### src/rtl/boot_loader_ctrl.sv
// Boot-time image copier: streams HD words into instruction memory, holding the CPU until done.
// Optional running checksum of written words is enabled with `define BOOT_CHECKSUM_EN.
module boot_loader_ctrl #(
   parameter int DATA_W     = 32,
   parameter int ADDR_W     = 32,
   parameter int PROG_WORDS = 64,
   parameter int IMEM_BASE  = 0
) (
   input  logic              clk_auto,
   input  logic              reset,
   input  logic              start,
   input  logic [ADDR_W-1:0] src_base,
   input  logic [ADDR_W-1:0] word_count,
   output logic [ADDR_W-1:0] hd_addr,
   input  logic [DATA_W-1:0] hd_data,
   output logic [ADDR_W-1:0] imem_addr,
   output logic [DATA_W-1:0] imem_data,
   output logic              imem_we,
`ifdef BOOT_CHECKSUM_EN
   output logic [DATA_W-1:0] checksum,
`endif
   output logic              cpu_hold,
   output logic              busy,
   output logic              done,
   output logic              len_err
);

   localparam logic [ADDR_W-1:0] PW_A   = ADDR_W'(PROG_WORDS);
   localparam logic [ADDR_W-1:0] BASE_A = ADDR_W'(IMEM_BASE);
   localparam logic [ADDR_W-1:0] ONE_A  = ADDR_W'(1);

   typedef enum logic [1:0] {S_IDLE, S_STREAM, S_FINISH} state_t;

   state_t            state_q, state_d;
   logic [ADDR_W-1:0] n_q, n_d;
   logic [ADDR_W-1:0] base_q, base_d;
   logic [ADDR_W-1:0] rd_idx_q, rd_idx_d;
   logic              v1_q, v1_d, v2_q, v2_d;
   logic [ADDR_W-1:0] idx1_q, idx1_d, idx2_q, idx2_d;
   logic [ADDR_W-1:0] hd_addr_q, hd_addr_d;
   logic [ADDR_W-1:0] imem_addr_q, imem_addr_d;
   logic [DATA_W-1:0] imem_data_q, imem_data_d;
   logic              imem_we_q, imem_we_d;
   logic              cpu_hold_q, cpu_hold_d;
   logic              busy_q, busy_d;
   logic              done_q, done_d;
   logic              len_err_q, len_err_d;
`ifdef BOOT_CHECKSUM_EN
   logic [DATA_W-1:0] csum_q, csum_d;
`endif

   logic              too_long;
   logic [ADDR_W-1:0] n_sel;

   assign too_long = (word_count > PW_A);
   assign n_sel    = too_long ? PW_A : word_count;

   always_ff @(posedge clk_auto or posedge reset) begin
      if (reset) begin
         state_q     <= S_IDLE;
         n_q         <= '0;
         base_q      <= '0;
         rd_idx_q    <= '0;
         v1_q        <= 1'b0;
         v2_q        <= 1'b0;
         idx1_q      <= '0;
         idx2_q      <= '0;
         hd_addr_q   <= '0;
         imem_addr_q <= '0;
         imem_data_q <= '0;
         imem_we_q   <= 1'b0;
         cpu_hold_q  <= 1'b1;
         busy_q      <= 1'b0;
         done_q      <= 1'b0;
         len_err_q   <= 1'b0;
`ifdef BOOT_CHECKSUM_EN
         csum_q      <= '0;
`endif
      end else begin
         state_q     <= state_d;
         n_q         <= n_d;
         base_q      <= base_d;
         rd_idx_q    <= rd_idx_d;
         v1_q        <= v1_d;
         v2_q        <= v2_d;
         idx1_q      <= idx1_d;
         idx2_q      <= idx2_d;
         hd_addr_q   <= hd_addr_d;
         imem_addr_q <= imem_addr_d;
         imem_data_q <= imem_data_d;
         imem_we_q   <= imem_we_d;
         cpu_hold_q  <= cpu_hold_d;
         busy_q      <= busy_d;
         done_q      <= done_d;
         len_err_q   <= len_err_d;
`ifdef BOOT_CHECKSUM_EN
         csum_q      <= csum_d;
`endif
      end
   end

   always_comb begin
      state_d     = state_q;
      n_d         = n_q;
      base_d      = base_q;
      rd_idx_d    = rd_idx_q;
      v1_d        = 1'b0;
      idx1_d      = idx1_q;
      // Second stage aligns with the two-edge HD read latency.
      v2_d        = v1_q;
      idx2_d      = idx1_q;
      hd_addr_d   = hd_addr_q;
      imem_addr_d = imem_addr_q;
      imem_data_d = imem_data_q;
      imem_we_d   = 1'b0;
      cpu_hold_d  = cpu_hold_q;
      busy_d      = busy_q;
      done_d      = 1'b0;
      len_err_d   = len_err_q;
`ifdef BOOT_CHECKSUM_EN
      csum_d      = csum_q;
`endif
      case (state_q)
         S_IDLE: begin
            if (start) begin
               n_d        = n_sel;
               base_d     = src_base;
               len_err_d  = too_long;
               cpu_hold_d = 1'b1;
               busy_d     = 1'b1;
`ifdef BOOT_CHECKSUM_EN
               csum_d     = '0;
`endif
               if (n_sel == '0) begin
                  state_d = S_FINISH;
               end else begin
                  hd_addr_d = src_base;
                  rd_idx_d  = ONE_A;
                  v1_d      = 1'b1;
                  idx1_d    = '0;
                  state_d   = S_STREAM;
               end
            end
         end
         S_STREAM: begin
            if (rd_idx_q < n_q) begin
               hd_addr_d = base_q + rd_idx_q;
               rd_idx_d  = rd_idx_q + ONE_A;
               v1_d      = 1'b1;
               idx1_d    = rd_idx_q;
            end
            if (v2_q) begin
               imem_we_d   = 1'b1;
               imem_addr_d = BASE_A + idx2_q;
               imem_data_d = hd_data;
`ifdef BOOT_CHECKSUM_EN
               csum_d      = csum_q + hd_data;
`endif
               if (idx2_q == n_q - ONE_A) begin
                  state_d = S_FINISH;
               end
            end
         end
         S_FINISH: begin
            done_d     = 1'b1;
            busy_d     = 1'b0;
            cpu_hold_d = 1'b0;
            state_d    = S_IDLE;
         end
         default: begin
            state_d = S_IDLE;
         end
      endcase
   end

   assign hd_addr   = hd_addr_q;
   assign imem_addr = imem_addr_q;
   assign imem_data = imem_data_q;
   assign imem_we   = imem_we_q;
   assign cpu_hold  = cpu_hold_q;
   assign busy      = busy_q;
   assign done      = done_q;
   assign len_err   = len_err_q;
`ifdef BOOT_CHECKSUM_EN
   assign checksum  = csum_q;
`endif

endmodule

### config.mk
export PLATFORM = ihp-sg13g2
export DESIGN_NAME = boot_loader_ctrl
export DESIGN_NICKNAME = d
export VERILOG_FILES = /design/src/rtl/boot_loader_ctrl.sv
export SDC_FILE = /design/constraint.sdc
export NUM_CORES = 1
export LEC_CHECK = 0
export CORE_MARGIN = 22
export CORE_UTILIZATION = 35
export CTS_CLUSTER_SIZE = 6
export DETAILED_ROUTE_END_ITERATION = 10
export DONT_BUFFER_PORTS = 1
export PLACE_DENSITY_LB_ADDON = 0.3
export SLEW_MARGIN = 20
export SYNTH_ARGS = -nofsm -noshare
export SYNTH_HDL_FRONTEND = slang
export SYNTH_SLANG_ARGS = --single-unit
### constraint.sdc
create_clock -name clk_auto -period 12.15 [get_ports clk_auto]
set_input_delay 1.8225 -clock clk_auto [delete_from_list [all_inputs] [get_ports clk_auto]]
set_output_delay 1.8225 -clock clk_auto [all_outputs]
set_load 0.1 [all_outputs]
### ihp-sg13g2_excerpts/config.mk
# Some lines of ihp-sg13g2/config.mk
# The design's config.mk overrides what is set with ?=.
export DONT_USE_CELLS += \
sg13g2_lgcp_1 \
sg13g2_sighold \
sg13g2_slgcp_1 \
sg13g2_dfrbp_2
export IO_PLACER_V ?= Metal2
export IO_PLACER_H ?= Metal3
export CORE_MARGIN ?= 17.5
export PLACE_DENSITY ?= 0.65
export MIN_ROUTING_LAYER    ?= Metal2
export MAX_ROUTING_LAYER    ?= Metal5
### ihp-sg13g2_excerpts/tech.lef
# Some lines of ihp-sg13g2/lef/sg13g2_tech.lef
LAYER Metal1
  TYPE ROUTING ;
  DIRECTION HORIZONTAL ;
  PITCH 0.42 ;
  WIDTH 0.16 ;
END Metal1
LAYER Metal2
  TYPE ROUTING ;
  DIRECTION VERTICAL ;
  PITCH 0.48 ;
  WIDTH 0.20 ;
END Metal2
LAYER Metal3
  TYPE ROUTING ;
  DIRECTION HORIZONTAL ;
  PITCH 0.42 ;
  WIDTH 0.20 ;
END Metal3
LAYER Metal4
  TYPE ROUTING ;
  DIRECTION VERTICAL ;
  PITCH 0.48 ;
  WIDTH 0.20 ;
END Metal4
LAYER Metal5
  TYPE ROUTING ;
  DIRECTION HORIZONTAL ;
  PITCH 0.42 ;
  WIDTH 0.20 ;
END Metal5
# Some lines of ihp-sg13g2/lef/sg13g2_stdcell.lef
SITE CoreSite
  CLASS CORE ;
  SIZE 0.48 BY 3.78 ;
END CoreSite
### ihp-sg13g2_excerpts/setRC.tcl
# Some lines of ihp-sg13g2/setRC.tcl
# kohm/um and pF/um, for estimates until the routed wires are extracted.
set_layer_rc -layer Metal2 -resistance 2.53519E-03 -capacitance 1.69121E-04
set_layer_rc -layer Metal3 -resistance 1.54329E-03 -capacitance 1.82832E-04
set_layer_rc -layer Metal4 -resistance 6.31424E-04 -capacitance 1.66454E-04
set_layer_rc -layer Metal5 -resistance 6.84051E-04 -capacitance 8.57431E-05
set_wire_rc -signal -resistance 2.07259E-03 -capacitance 1.73072E-04
set_wire_rc -clock -resistance 2.48603E-03 -capacitance 1.44812E-04
### ihp-sg13g2_excerpts/cells.lib
/* An excerpt, not the whole library; the values are those that the flow read. Cells: for some kinds
   of gate, the type with the most instances after synthesis (run 1). Some cells of the worst setup
   path after layout (run 1) are included. Delay tables are given for some arcs of that path.
   Everything else is left out. */
/* ihp-sg13g2/lib/sg13g2_stdcell_typ_1p20V_25C.lib */
library (sg13g2_stdcell_typ_1p20V_25C) {
  delay_model : table_lookup;
  capacitive_load_unit (1,pf);
  leakage_power_unit : "1pW";
  time_unit : "1ns";
  voltage_unit : "1V";
  input_threshold_pct_fall : 50;
  input_threshold_pct_rise : 50;
  nom_temperature : 25;
  nom_voltage : 1.2;
  output_threshold_pct_fall : 50;
  output_threshold_pct_rise : 50;
  slew_lower_threshold_pct_fall : 20;
  slew_lower_threshold_pct_rise : 20;
  slew_upper_threshold_pct_fall : 80;
  slew_upper_threshold_pct_rise : 80;
  operating_conditions (sg13g2_stdcell_typ_1p20V_25C) {
    process : 1;
    temperature : 25;
    voltage : 1.2;
  }
  lu_table_template (TIMING_DELAY_7x7ds1) {
    variable_1 : input_net_transition;
    variable_2 : total_output_net_capacitance;
  }
  cell (sg13g2_and2_1) {
    area : 9.072;
    pin (X) {
      direction : "output";
      function : "(A*B)";
      max_capacitance : 0.3;
      timing () {
        related_pin : "B";
        timing_sense : positive_unate;
        timing_type : combinational;
        cell_rise (TIMING_DELAY_7x7ds1) {
          index_1 ("0.0186, 0.0966, 0.174, 0.3294, 0.6408, 1.263, 2.5074");
          index_2 ("0.001, 0.0234, 0.039, 0.0648, 0.108, 0.18, 0.3");
          values ( \
            "0.0708644, 0.139707, 0.183297, 0.254913, 0.374553, 0.573992, 0.906072", \
            "0.101782, 0.171414, 0.21506, 0.286705, 0.406499, 0.60576, 0.938076", \
            "0.12286, 0.19369, 0.237393, 0.309169, 0.428788, 0.628273, 0.960245", \
            "0.153264, 0.226618, 0.270243, 0.341977, 0.461873, 0.661303, 0.993491", \
            "0.194895, 0.275986, 0.319144, 0.390797, 0.510158, 0.709518, 1.04161", \
            "0.249501, 0.343695, 0.388548, 0.460117, 0.57928, 0.778562, 1.11102", \
            "0.321032, 0.436225, 0.485923, 0.559083, 0.679413, 0.879465, 1.2122" \
          );
        }
      }
    }
    pin (A) {
      direction : "input";
      capacitance : 0.00254256;
      rise_capacitance : 0.00254437;
      fall_capacitance : 0.00254074;
    }
    pin (B) {
      direction : "input";
      capacitance : 0.00253612;
      rise_capacitance : 0.0025895;
      fall_capacitance : 0.00248274;
    }
  }
  cell (sg13g2_buf_1) {
    area : 7.2576;
    pin (X) {
      direction : "output";
      function : "A";
      max_capacitance : 0.3;
      timing () {
        related_pin : "A";
        timing_sense : positive_unate;
        timing_type : combinational;
        cell_rise (TIMING_DELAY_7x7ds1) {
          index_1 ("0.0186, 0.0966, 0.174, 0.3294, 0.6408, 1.263, 2.5074");
          index_2 ("0.001, 0.0234, 0.039, 0.0648, 0.108, 0.18, 0.3");
          values ( \
            "0.0497009, 0.115315, 0.158891, 0.230819, 0.350969, 0.551218, 0.884669", \
            "0.0829743, 0.149228, 0.192875, 0.26469, 0.385024, 0.585176, 0.91895", \
            "0.103788, 0.170779, 0.214343, 0.286279, 0.406452, 0.606907, 0.940268", \
            "0.132908, 0.202704, 0.246186, 0.317797, 0.437829, 0.63809, 0.971759", \
            "0.172056, 0.249008, 0.292117, 0.363637, 0.483223, 0.683356, 1.01661", \
            "0.224761, 0.315172, 0.358203, 0.429152, 0.5489, 0.747993, 1.08054", \
            "0.295565, 0.406667, 0.45348, 0.525325, 0.64542, 0.845755, 1.1786" \
          );
        }
      }
    }
    pin (A) {
      direction : "input";
      capacitance : 0.00226339;
      rise_capacitance : 0.00229273;
      fall_capacitance : 0.00223405;
    }
  }
  cell (sg13g2_dfrbpq_1) {
    area : 48.9888;
    cell_leakage_power : 510.516;
    pin (Q) {
      direction : "output";
      function : "IQ";
      max_capacitance : 0.3;
    }
    pin (CLK) {
      direction : "input";
      capacitance : 0.00276968;
      rise_capacitance : 0.00296935;
      fall_capacitance : 0.00253673;
    }
    pin (D) {
      direction : "input";
      capacitance : 0.00141962;
      rise_capacitance : 0.00140953;
      fall_capacitance : 0.00142972;
    }
    pin (RESET_B) {
      direction : "input";
      capacitance : 0.00508666;
      rise_capacitance : 0.00509659;
      fall_capacitance : 0.00507838;
    }
    ff (IQ,IQN) {
      clear : "RESET_B'";
      clocked_on : "CLK";
      next_state : "D";
    }
  }
  cell (sg13g2_mux2_1) {
    area : 18.144;
    cell_leakage_power : 246.339;
    pin (X) {
      direction : "output";
      function : "(!S*A0)+(S*A1)";
      max_capacitance : 0.3;
    }
    pin (A0) {
      direction : "input";
      capacitance : 0.00278055;
      rise_capacitance : 0.00282301;
      fall_capacitance : 0.00273808;
    }
    pin (A1) {
      direction : "input";
      capacitance : 0.00288461;
      rise_capacitance : 0.0029269;
      fall_capacitance : 0.00284232;
    }
    pin (S) {
      direction : "input";
      capacitance : 0.00505031;
      rise_capacitance : 0.00509659;
      fall_capacitance : 0.00500403;
    }
  }
  cell (sg13g2_nand2_1) {
    area : 7.2576;
    cell_leakage_power : 81.2456;
    pin (Y) {
      direction : "output";
      function : "!(A*B)";
      max_capacitance : 0.3;
    }
    pin (A) {
      direction : "input";
      capacitance : 0.00288593;
      rise_capacitance : 0.00292764;
      fall_capacitance : 0.00284422;
    }
    pin (B) {
      direction : "input";
      capacitance : 0.00297812;
      rise_capacitance : 0.00309603;
      fall_capacitance : 0.0028602;
    }
  }
  cell (sg13g2_nor2_1) {
    area : 7.2576;
    cell_leakage_power : 82.9235;
    pin (Y) {
      direction : "output";
      function : "!(A+B)";
      max_capacitance : 0.3;
    }
    pin (A) {
      direction : "input";
      capacitance : 0.00304068;
      rise_capacitance : 0.00301218;
      fall_capacitance : 0.00306918;
    }
    pin (B) {
      direction : "input";
      capacitance : 0.00291906;
      rise_capacitance : 0.00299277;
      fall_capacitance : 0.00284534;
    }
  }
  cell (sg13g2_nor4_1) {
    area : 10.8864;
    pin (Y) {
      direction : "output";
      function : "!(A+B+C+D)";
      max_capacitance : 0.3;
      timing () {
        related_pin : "B";
        timing_sense : negative_unate;
        timing_type : combinational;
        cell_rise (TIMING_DELAY_7x7ds1) {
          index_1 ("0.0186, 0.0966, 0.174, 0.3294, 0.6408, 1.263, 2.5074");
          index_2 ("0.001, 0.0234, 0.039, 0.0648, 0.108, 0.18, 0.3");
          values ( \
            "0.110973, 0.377816, 0.561058, 0.863887, 1.37066, 2.21586, 3.62286", \
            "0.136035, 0.404107, 0.587948, 0.891238, 1.39861, 2.24406, 3.65119", \
            "0.152795, 0.425111, 0.609337, 0.912966, 1.42021, 2.26533, 3.6744", \
            "0.176436, 0.465207, 0.650311, 0.954239, 1.46609, 2.30749, 3.71512", \
            "0.20601, 0.536736, 0.730395, 1.03846, 1.54689, 2.39279, 3.80151", \
            "0.242056, 0.649116, 0.865109, 1.19216, 1.71385, 2.56176, 3.97013", \
            "0.303205, 0.820733, 1.07775, 1.44935, 2.01475, 2.89457, 4.31428" \
          );
        }
      }
    }
    pin (A) {
      direction : "input";
      capacitance : 0.00298675;
      rise_capacitance : 0.0029524;
      fall_capacitance : 0.00302109;
    }
    pin (B) {
      direction : "input";
      capacitance : 0.003003;
      rise_capacitance : 0.00299387;
      fall_capacitance : 0.00301212;
    }
    pin (C) {
      direction : "input";
      capacitance : 0.00297233;
      rise_capacitance : 0.00298617;
      fall_capacitance : 0.00295848;
    }
    pin (D) {
      direction : "input";
      capacitance : 0.00283259;
      rise_capacitance : 0.00292446;
      fall_capacitance : 0.00274073;
    }
  }
  cell (sg13g2_o21ai_1) {
    area : 9.072;
    cell_leakage_power : 126.64;
    pin (Y) {
      direction : "output";
      function : "!((A1+A2)*B1)";
      max_capacitance : 0.3;
    }
    pin (A1) {
      direction : "input";
      capacitance : 0.00337155;
      rise_capacitance : 0.00346418;
      fall_capacitance : 0.00327892;
    }
    pin (A2) {
      direction : "input";
      capacitance : 0.0033406;
      rise_capacitance : 0.00352754;
      fall_capacitance : 0.00315366;
    }
    pin (B1) {
      direction : "input";
      capacitance : 0.00320963;
      rise_capacitance : 0.00329962;
      fall_capacitance : 0.00311964;
    }
  }
}
Yosys cells after proc, flatten, opt, wreduce, memory -nomap -nowiden
Index checks and enable logic that the tools add are counted.
{"block": "classes", "addsub": 3, "mul": 0, "div_mod_pow": 0, "n_lt_le_gt_ge": 2, "eq_ne": 8, "n_shift": 0, "n_mux": 27, "n_bitwise": 0, "n_reduce_logical": 9}
{"cell": "$mux W32", "count": 10}
{"cell": "$pmux W32 S2", "count": 3}
{"cell": "$add A32 B1 Y32 const B", "count": 1}
{"cell": "$add A32 B32 Y32", "count": 1}
{"cell": "$eq A32 B32 Y1", "count": 1}
{"cell": "$gt A32 B7 Y1 const B", "count": 1}
{"cell": "$logic_not A32 Y1", "count": 1}
{"cell": "$lt A32 B32 Y1", "count": 1}
{"cell": "$sub A32 B1 Y32 const B", "count": 1}
{"cell": "$ne A2 B2 Y1 const B", "count": 5}
{"cell": "$mux W2", "count": 4}
{"cell": "$mux W1", "count": 7}
{"cell": "$reduce_and A2 Y1", "count": 3}
{"cell": "$pmux W1 S2", "count": 2}
{"cell": "$pmux W2 S2", "count": 1}
{"cell": "$reduce_and A4 Y1", "count": 1}
{"cell": "$reduce_bool A2 Y1", "count": 2}
{"cell": "$reduce_and A3 Y1", "count": 1}
{"cell": "$eq A2 B1 Y1 const B", "count": 1}
{"cell": "$eq A2 B2 Y1 const B", "count": 1}
{"cell": "$logic_not A2 Y1", "count": 1}
{"block": "totals", "reg_bits": 265, "latch_bits": 0, "ramBits": 0, "rom_bits": 0, "inputBits": 99, "word_cells": 65, "n_memories": 0}

Logic depth before layout (Yosys ltp)
Gate-level depths: netlist (run 1).
{"block": "logic_depth", "ltp_word": 6, "depth_mapped": 14, "ltp_nobuf": 11}

Worst setup path before layout (run 1)
Ideal clock, no wire load.
{"block": "synth_timing", "path_type": "input to register", "startpoint": "in word_count[21]", "endpoint": "reg rd_idx_q[25]", "setup_time_ns": 0.117, "t_arrival_ns": 3.081, "required_ns": 12.033, "path_slack_ns": 8.952, "cell_stages": 10, "n_path_buf": 4, "path_cell_list": "nor4_1 > nand4_1 > nor4_1 > nor2_1 > buf_2 > nor2_1 > buf_4 > buf_2 > buf_2 > and2_1"}
{"block": "synth_between", "elab_chain_len": 5}
{"element": "start, declared", "line": "13", "rtl": "input logic [ADDR_W-1:0] word_count,"}
{"element": "$gt A32 B7 Y1", "line": "55", "rtl": "assign too_long = (word_count > PW_A);"}
{"element": "$mux W32 *", "line": "56", "rtl": "assign n_sel = too_long ? PW_A : word_count;"}
{"element": "$logic_not A32 Y1 *", "line": "134", "rtl": "if (n_sel == '0) begin"}
{"element": "$ne A2 B2 Y1 (no source line) *"}
{"element": "$reduce_and A4 Y1 (no source line) *"}
{"element": "end signal, assigned", "line": "83", "rtl": "rd_idx_q <= rd_idx_d;"}
{"element": "end, declared", "line": "37", "rtl": "logic [ADDR_W-1:0] rd_idx_q, rd_idx_d;"}
Mark *: on every way between the ends. The rest lies on a longest branch, timed or not.
A chain may end at the register's enable or synchronous reset.

Worst setup path after layout (run 1)
{"block": "layout_timing", "startpoint": "in word_count[21]", "endpoint": "reg idx1_q[27]"}
{"block": "layout_between", "elab_chain_len": 5}
{"element": "$gt A32 B7 Y1", "line": "55"}
{"element": "$mux W32 *", "line": "56"}
{"element": "$logic_not A32 Y1 *", "line": "134"}
{"element": "$ne A2 B2 Y1 (no source line) *"}
{"element": "$reduce_and A4 Y1 (no source line) *"}
{"element": "end signal, assigned", "line": "86", "rtl": "idx1_q <= idx1_d;"}
{"element": "end, declared", "line": "39", "rtl": "logic [ADDR_W-1:0] idx1_q, idx1_d, idx2_q, idx2_d;"}
Marked as above.

The excerpt's cells in the synthesized netlist (run 1)
{"cell": "dfrbpq_1", "count": 240, "total_area_um2": 11757.3}
{"cell": "mux2_1", "count": 90, "total_area_um2": 1633.0}
{"cell": "o21ai_1", "count": 71, "total_area_um2": 644.1}
{"cell": "nand2_1", "count": 61, "total_area_um2": 442.7}
{"cell": "nor2_1", "count": 59, "total_area_um2": 428.2}
{"cell": "and2_1", "count": 43, "total_area_um2": 390.1}
{"cell": "buf_1", "count": 31, "total_area_um2": 225.0}
{"cell": "nor4_1", "count": 21, "total_area_um2": 228.6}
{"cell": "other types (29)", "count": 391, "total_area_um2": 4335.1}
{"cell": "all cells", "count": 1007, "total_area_um2": 20084.1}

Slew, load and delay along the final worst setup path (run 1)
Loads are pin plus wire capacitance. Wire resistance can move a delay away from a plain table lookup.
{"block": "layout_launch", "path_type": "input to register", "input_arrival_ns": 1.8225}
{"cell": "nor4_1", "pins": "A to Y", "edges": "fall to rise", "input_wire_delay_ns": 0.0001, "input_transition_ns": 0.0002, "fanout": 1, "load_cap_pF": 0.0043, "arc_delay_ns": 0.1489, "t_out_ns": 1.9715}
{"cell": "nand4_1", "pins": "D to Y", "edges": "rise to fall", "input_wire_delay_ns": 0.0000, "input_transition_ns": 0.1302, "fanout": 2, "load_cap_pF": 0.0074, "arc_delay_ns": 0.1694, "t_out_ns": 2.1409}
{"cell": "nor4_1", "pins": "B to Y", "edges": "fall to rise", "input_wire_delay_ns": 0.0001, "input_transition_ns": 0.1238, "fanout": 4, "load_cap_pF": 0.0214, "arc_delay_ns": 0.3877, "t_out_ns": 2.5287}
{"cell": "nor2_1", "pins": "A to Y", "edges": "rise to fall", "input_wire_delay_ns": 0.0005, "input_transition_ns": 0.4024, "fanout": 6, "load_cap_pF": 0.0316, "arc_delay_ns": 0.2616, "t_out_ns": 2.7908}
{"cell": "nor2_1", "pins": "A to Y", "edges": "fall to rise", "input_wire_delay_ns": 0.0003, "input_transition_ns": 0.1845, "fanout": 7, "load_cap_pF": 0.0247, "arc_delay_ns": 0.2421, "t_out_ns": 3.0332}
{"cell": "buf_1", "pins": "A to X", "edges": "rise to rise", "input_wire_delay_ns": 0.0002, "input_transition_ns": 0.2228, "fanout": 8, "load_cap_pF": 0.0449, "arc_delay_ns": 0.2399, "t_out_ns": 3.2732}
{"cell": "buf_1", "pins": "A to X", "edges": "rise to rise", "input_wire_delay_ns": 0.0013, "input_transition_ns": 0.1885, "fanout": 7, "load_cap_pF": 0.0309, "arc_delay_ns": 0.1943, "t_out_ns": 3.4688}
{"cell": "buf_1", "pins": "A to X", "edges": "rise to rise", "input_wire_delay_ns": 0.0008, "input_transition_ns": 0.1324, "fanout": 6, "load_cap_pF": 0.0210, "arc_delay_ns": 0.1520, "t_out_ns": 3.6216}
{"cell": "buf_1", "pins": "A to X", "edges": "rise to rise", "input_wire_delay_ns": 0.0002, "input_transition_ns": 0.0939, "fanout": 8, "load_cap_pF": 0.0265, "arc_delay_ns": 0.1565, "t_out_ns": 3.7784}
{"cell": "and2_1", "pins": "B to X", "edges": "rise to rise", "input_wire_delay_ns": 0.0002, "input_transition_ns": 0.1141, "fanout": 1, "load_cap_pF": 0.0027, "arc_delay_ns": 0.1119, "t_out_ns": 3.8905}
{"block": "layout_capture", "t_arrival_ns": 3.8905, "required_ns": 12.3304, "path_slack_ns": 8.4399}

==> results.cfg, run 1 <==
[finish]
final_util_pct = 38.4
antenna_cells = 0
area_delta_synth_final_pct = 8.76
drive_above_1_share_pct = 5.45
layout.nets = 1166
final_cell_count_no_fill = 1065

[sta]
whs_ns = 0.198
setup_viol = 0
tns_ns = 0
period_needed_ns = 3.71
drv_fanout = 0
timing.final.crit_share_pct = 30.5
maxSlewViolCount = 0
fmax_ghz = 0.270
rsz0062_at_grt = no
finClkSkew_ns = 0.00998
hold_violations = 0
tightest_slew_ns = 0.512
slew_headroom_pct = 79.6

[detailed_routing]
wirelength_mm = 39.1
wl_per_cell_um = 36.7
viasPerCell = 6.78
drt_iter0_drc = 319
drc_errors = 0
vias = 7226
firstDrtPassIters = 4
ant_nets = 0

[hold_path]
min_path_type = reg2reg

[global_routing]
grt_usage_pct = 6.32
grt_overflow_total = 0
grt_pass1_wl_mm = 58.2
antenna_found_initial = 0
grt_max_degree = 9
grt_pass1_vias = 7615

[worst_setup_path]
cp_common_cell = buf_1
crit_type = in2reg
cp_slowest_stage_delay_ns = 0.39
worstPathArrival_ns = 3.89
cp.required_ns = 12.33
worstSetupStartpointType = input port
cp_cell_sequence = nor4_1 > nand4_1 > nor4_1 > nor2_1 > nor2_1 > buf_1 > buf_1 > buf_1 > buf_1 > and2_1
worst_setup_path_end_kind = flip-flop
slowest_stage = nor4_1
critPathMaxFanout = 8
rrSetupSlack_ns = 9.86

[place]
dp_cells = 1016
hpwl_mm = 30.8
place_congestion = 0.571
io_buffers = 0

[synthesis]
synthFlopType = dfrbpq_1
yosys_register_bits = 240
synth_nets = 1106
synth_area_leaders = dfrbpq_1 59%, mux2_1 8.1%, o21ai_1 3.2%
ys_warn_count = 1
synth_cells = 1007
synth_top_cell_by_area = dfrbpq_1
netlist-cell-type-count = 37
synthesis.area_mm2 = 0.0201
syn_area_per_cell_um2 = 19.9
yosysTopAreaCellShare_pct = 58.5
seq_area_frac_synth_pct = 58.5

[clocking]
clock_latency_ns = 0.31
cts_buffers = 49
cts_hold_buf = 0
cts_buffer_depth = 3
cts-root-buf = buf_8
clkTransAtPathRegs_ns = 0.02
ctsResizeCount = 0
h-tree-depth = 3
postCtsSetupBuffers = 0
cts_sinks = 240
cts_tree = built

[floorplanning]
taps = 0
die_w_um = 284
core-area_mm2 = 0.0569
die_area_mm2 = 0.0804
io_pins = 200
rows = 63
die_y_um = 284
start_util_pct = 35.3

[pwr]
p_leak_nw = 2340
ir_drop_mv = 2.82
power_density_mw_per_mm2 = 143
p_total_mw = 3.13

[run]
max_cap_violations = 0

[outcome]
status = complete, no violations
## kinds of logic after synthesis
family | share of synthesized area [%]
AOI/OAI and AO/OA | 9.10
xor gates and xnor gates | 4.84
buffers and inverters | 5.84
DFF | 58.5
muxes | 8.23
and+or+nand+nor | 13.5
## report_power, final
group          total (mW)  internal [mW]  switching (mW)
clock               0.779          0.530           0.247
sequential           1.85           1.34           0.509
combinational       0.495          0.229           0.266
total                3.13           2.10            1.02
## cell usage in the layout (no fill, tap or decap), drive strengths merged, types with 19 or more instances in the layout
cell type / Yosys / final
inv: 53 / 53
xor2: 25 / 25
nor4: 22 / 22
nand3: 22 / 22
buf: 76 / 134
a22oi: 35 / 35
o21ai: 71 / 71
a221oi: 19 / 19
and2: 43 / 43
nor3: 21 / 21
nand2: 62 / 62
a21oi: 41 / 41
xnor2: 42 / 42
dfrbpq: 240 / 240
mux2: 91 / 91
nor2: 59 / 59
## Yosys cell counts (3+ instances only)
master	n
buf_8	8
and3_1	4
and4_1	3
dfrbpq_1	240
nand2_1	61
xnor2_1	42
buf_1	31
buf_4	18
a22oi_1	35
buf_2	18
xor2_1	25
nor2_1	59
mux2_1	90
or3_1	4
nor3_1	20
nand3_1	22
nor2b_1	12
nand3b_1	6
nand4_1	18
a21oi_1	38
inv_1	53
nand2b_1	11
a21oi_2	3
a221oi_1	19
nor4_1	21
or2_1	13
a21o_1	11
o21ai_1	71
and2_1	43
## worst max-delay path: cells and delay by family
family,cells,cell delay [ns]
AND/OR/NAND/NOR,6,1.32
buffers and inverters,4,0.74
## flip-flops by register name (all words and copies together) (netlist names), 2 cells and up
register / count
base_q: 32
hd_addr: 32
idx1_q: 32
idx2_q: 32
imem_addr: 32
imem_data: 32
n_q: 7
rd_idx_q: 32
state_q: 2
## through the flow
step	area, µm²	setup slack [ns]
after floorplan	20100	6.06
after global placement	19800	8.19
after detailed placement	19800	8.10
after CTS	21800	8.42
after global routing	21800	8.19
final	21800	8.44
## final cells by class
class | count | area, µm²
clock buffer | 49 | 2030
fill | 3427 | 35100
inverter | 53 | 288
multi-input combinational | 638 | 7160
sequential | 240 | 11800
timing repair buffer | 85 | 617
## path summary, 6_finish.rpt
check / start / endpoint / cells past startpoint
hold reg to reg: v1_q / v2_q / 0
setup / recovery: word_count[21] / idx1_q[27] / 10
min in group asynchronous: reset / hd_addr[12] / 1
hold / removal: v1_q / v2_q / 0
setup reg to reg: base_q[14] / hd_addr[26] / 11
max in group asynchronous: reset / imem_data[3] / 7
## per-layer routing
layer   global-route usage, %  vias to the layer above  routed length (µm)
Metal4                      0                        3                 328
Metal3                   10.5                       77               18000
Metal1                      -                     3792                   -
Metal2                   15.3                     3354               20800
Metal5                      0                        -                   7
No activity file was read; power rests on OpenSTA's default activity.
==> inputs of run 2 (changes only) <==
==> constraint.sdc (replaced) <==
create_clock -name clk_auto -period 3.81 [get_ports clk_auto]
set_input_delay 0.5715 -clock clk_auto [delete_from_list [all_inputs] [get_ports clk_auto]]
set_output_delay 0.5715 -clock clk_auto [all_outputs]
set_load 0.1 [all_outputs]
==> run 2 against run 1 <==
  * Clock skew barely moved
  * Combinational power rose to 3.2 times the previous value
  * Setup slack got worse by 6.9 ns
  * Sequential share of layout area fell by 0.058 points
  * First-iteration DRC count fell by 7.5%
  * Non-clock buffer count rose by 2
  * Sequential power rose to 3.2 times the previous value
  * Via count fell by 0.80%
  * Highest routed layer is now Metal4
==> results.cfg, run 2 (synthesis gave the netlist of run 1 again) <==
[finish]
area_delta_synth_final_pct = 8.88
multi_input_area_mm2 = 0.00716
final_util_pct = 38.4
drive_above_1_share_pct = 5.90
final_cell_mix = 240 x dfrbpq_1, 90 x mux2_1, 83 x buf_1
antenna_cells = 0
fillers = 3368
layout.nets = 1168
seq_area_mm2 = 0.0118
layout_commonest_cell = dfrbpq_1

[detailed_routing]
dr_wl_metal4_um = 586
firstDrtPassIters = 4
wirelength_mm = 38.9
wl_per_cell_um = 36.5
dr_wl_metal3_mm = 18.0
top_layer_used = Metal4
vias = 7168
drt-metal2-wl_mm = 20.4
ant_nets = 0
drc_errors = 0
viasPerCell = 6.72
drt_iter0_drc = 295

[sta]
timing.final.crit_share_pct = 60.5
maxSlewViolCount = 0
tns_ns = 0
tightest_slew_ns = 0.503
fmax_ghz = 0.434
drv_fanout = 0
hold_violations = 0
setup_viol = 0
period_needed_ns = 2.30
slew_headroom_pct = 79.9
finClkSkew_ns = 0.00979
rsz0062_at_grt = no

[clocking]
cts_tree = built
clock_latency_ns = 0.30
ctsResizeCount = 0
cts_hold_buf = 0
h-tree-depth = 3
postCtsSetupBuffers = 0
cts_buffers = 49
cts_sinks = 240
cts_buffer_depth = 3
cts-root-buf = buf_8
clkTransAtPathRegs_ns = 0.02

[floorplanning]
core-area_mm2 = 0.0569
io_pins = 200
rows = 63
die_area_mm2 = 0.0804
die_y_um = 284
start_util_pct = 35.3
taps = 0
die_w_um = 284

[run]
max_cap_violations = 0

[worst_setup_path]
worstSetupStartpointType = flip-flop
crit_family = buffers and inverters
cp.required_ns = 4.00
cp_slowest_stage_delay_ns = 0.24
cp_cell_sequence = buf_1 > nand2b_1 > a221oi_1 > a221oi_1 > o21ai_1 > o21ai_1 > and4_1 > nor2_1 > buf_1 > buf_1 > buf_1 > buf_1 > and2_1
crit_type = reg2reg
worstPathArrival_ns = 2.49
slowest_stage = dfrbpq_1
critPathMaxFanout = 8
worst_setup_path_end_kind = flip-flop
critical_path_buf_inv_count = 5
cp_common_cell = buf_1

[place]
io_buffers = 0
place_congestion = 0.577
hpwl_mm = 30.7

[global_routing]
grt_pass1_wl_mm = 57.8
antenna_found_initial = 0
grt_overflow_total = 0
grt_usage_pct = 6.28
grt_pass1_vias = 7600
grt_max_degree = 9

[outcome]
status = complete, no violations

[pwr]
p_total_mw = 9.96
power_density_mw_per_mm2 = 455
ir_drop_mv = 6.67
p_leak_nw = 2340

[hold_path]
min_path_type = reg2reg
==> run 2: cell type report <==
type                       instances  share of cell area [%]
timing repair buffer              87                    2.92
sequential                       240                    53.8
clock buffer                      49                    9.27
inverter                          53                    1.33
multi-input combinational        638                    32.7
==> run 2: metal layers <==
metal   up-vias  track usage (%)
Metal2     3294             15.0
Metal4        0            0.128
Metal1     3783                -
Metal5        -                0
Metal3       91             10.4
==> run 2: power by group <==
group	internal (mW)	total (mW)	switching (mW)
clock	1.69	2.49	0.794
sequential	4.28	5.90	1.62
combinational	0.731	1.57	0.840
total	6.70	9.96	3.26
==> run 2: path summary, 6_finish.rpt <==
kind / startpoint / slack, ns / endpoint / depth (start not counted)
max reg2reg: rd_idx_q[1] / 1.51 / idx1_q[16] / 13
min in group asynchronous: reset / 0.48 / idx1_q[13] / 1
max: rd_idx_q[1] / 1.51 / idx1_q[16] / 13
min reg2reg: v1_q / 0.19 / v2_q / 0
max in group asynchronous: reset / 2.30 / rd_idx_q[28] / 6
min: v1_q / 0.19 / v2_q / 0
==> run 2: per-stage QoR <==
stage / hold slack, ns / instance area, µm² / std cells / setup WS (ns)
3_5_place_dp: 0.184 / 19800 / 1018 / 1.15
2_1_floorplan: 0.184 / 20100 / 1007 / 0.975
3_3_place_gp: 0.185 / 19800 / 1018 / 1.20
6_report: 0.190 / 21900 / 1067 / 1.51
4_1_cts: 0.189 / 21900 / 1067 / 1.47
5_1_grt: 0.200 / 21900 / 1067 / 1.21
==> inputs of run 3 (changes only) <==
==> constraint.sdc (replaced) <==
create_clock -name clk_auto -period 1.9 [get_ports clk_auto]
set_input_delay 0.285 -clock clk_auto [delete_from_list [all_inputs] [get_ports clk_auto]]
set_output_delay 0.285 -clock clk_auto [all_outputs]
set_load 0.1 [all_outputs]
==> run 3 against run 2 <==
  * Critical endpoint is now hd_addr[23]
  * Setup slack worse by 1.5 ns
  * Critical path depth unchanged
  * Sequential share of layout area down 1.7 points
  * Flip-flop and latch count unchanged
  * Count of clock-buffer cells in the layout unchanged
  * Highest routed layer unchanged
  * Critical path type unchanged
  * Clock power up 100%
  * Power up 100%
==> results.cfg, run 3 (synthesis gave the netlist of run 1 again) <==
[finish]
multi_input_area_mm2 = 0.00721
final_util_pct = 39.7
layout.nets = 1244
drive_above_1_share_pct = 8.22
final_cell_mix = 236 x dfrbpq_1, 141 x buf_1, 90 x mux2_1
antenna_cells = 0
final_cell_count_no_fill = 1143
fillers = 3396
postLayoutCellArea_mm2 = 0.0226
seq_area_mm2 = 0.0118
layout_commonest_cell = dfrbpq_1
area_delta_synth_final_pct = 12.5

[run]
max_cap_violations = 0

[clocking]
cts-root-buf = buf_8
cts_buffers = 49
cts_hold_buf = 0
cts_tree = built
clkTransAtPathRegs_ns = 0.02
clock_latency_ns = 0.31
h-tree-depth = 3
cts_buffer_depth = 3
cts_sinks = 240

[sta]
whs_ns = 0.0779
timing.final.crit_share_pct = 98.6
drv_fanout = 0
hold_violations = 0
maxSlewViolCount = 0
tightest_slew_ns = 0.522
slew_headroom_pct = 79.2
rsz0062_at_grt = yes
period_needed_ns = 1.87
finClkSkew_ns = 0.00824
fmax_ghz = 0.534
setup_viol = 0
tns_ns = 0
worst_slack_ns = 0.0269

[place]
hpwl_mm = 32.3
place_ws_ns = -0.0230
io_buffers = 0
place_area_mm2 = 0.0204
dp_cells = 1087
place_congestion = 0.575

[floorplanning]
start_util_pct = 35.3
core-area_mm2 = 0.0569
die_w_um = 284
io_pins = 200
die_area_mm2 = 0.0804
rows = 63
die_y_um = 284
taps = 0

[detailed_routing]
vias = 7491
drc_errors = 0
wirelength_mm = 40.6
wl_per_cell_um = 35.5
ant_nets = 0
firstDrtPassIters = 4
drt_iter0_drc = 318
viasPerCell = 6.55

[global_routing]
grt_usage_pct = 6.57
grt_overflow_total = 0
grt_pass1_vias = 7947
antenna_found_initial = 0
grt_pass1_wl_mm = 60.5
grt_max_degree = 9

[worst_setup_path]
cp_cell_sequence = or2_1 > a221oi_1 > nor3_1 > a221oi_1 > buf_2 > buf_2 > nor3_1 > a221oi_1 > nand3_1 > a21oi_2 > a21oi_1 > xnor2_1 > o21ai_1
slowest_stage = dfrbpq_2
critical_path_buf_inv_count = 2
worstSetupStartpointType = flip-flop
worst_setup_path_end_kind = flip-flop
crit_family = compound AO/OA/AOI/OAI gates
crit_type = reg2reg
cp_slowest_stage_delay_ns = 0.18
cp.required_ns = 2.07
cp_common_cell = a221oi_1
critPathMaxFanout = 4
worstPathArrival_ns = 2.04

[hold_path]
min_path_type = in2reg

[pwr]
power_density_mw_per_mm2 = 899
ir_drop_mv = 14.4
p_leak_nw = 2300
p_total_mw = 20.3

[outcome]
status = complete, no violations
## run 3: cell count changes in the layout (fill, tap and decap cells not counted), moves of 2 or more
cell / previous run / this run
dfrbpq_1: 240 / 236
nor3_2: 1 / 4
buf_2: 4 / 16
dfrbpq_2: 0 / 4
nor4_1: 21 / 19
nor4_2: 1 / 3
buf_8: 9 / 14
nor3_1: 20 / 17
buf_1: 83 / 141
## run 3: cell type report
class                      instances  share of cell area (%)
sequential                       240                    52.1
multi-input combinational        638                    31.9
clock buffer                      49                    8.97
timing repair buffer             163                    5.76
inverter                          53                    1.30
## run 3: worst paths after layout
| check | startpoint | to | slack [ns] | depth (start not counted) |
|---|---|---|---|---|
| max | rd_idx_q[11] | hd_addr[23] | 0.03 | 13 |
| min | src_base[7] | base_q[7] | 0.08 | 2 |
| max reg2reg | rd_idx_q[11] | hd_addr[23] | 0.03 | 13 |
| min reg2reg | v1_q | v2_q | 0.19 | 0 |
| max in group asynchronous | reset | busy | 1.07 | 4 |
| min in group asynchronous | reset | imem_addr[12] | 0.23 | 2 |
## run 3: where the power goes
part,internal [mW],switching (mW),total [mW]
logic,1.68,1.84,3.52
clock network,3.39,1.60,5.00
registers,8.59,3.20,11.8
total,13.7,6.65,20.3
## run 3: worst reg2reg max path: stages, from the launching register on
cell and delay, ns:
dfrbpq_2 0.18, or2_1 0.12, a221oi_1 0.18, nor3_1 0.07, a221oi_1 0.16, buf_2 0.13
buf_2 0.10, nor3_1 0.04, a221oi_1 0.18, nand3_1 0.15, a21oi_2 0.11, a21oi_1 0.09
xnor2_1 0.13, o21ai_1 0.10
## run 3: layer usage
layer   global-route usage [%]  wire length, µm  up-vias
Metal1                       -                -     3934
Metal2                    15.8            21200     3493
Metal3                    11.0            18900       64
Metal4                       0              449        0
Metal5                       0                0        -
## run 3: what timing repair did
| action | 4_1_cts | 5_1_grt |
|---|---|---|
| resized for setup | 2 | 18 |
| pin swaps | 2 | 16 |
| endpoints found under the hold margin | 0 | 0 |
| setup endpoints to repair | 1 | 31 |
| setup buffers | 1 | 6 |
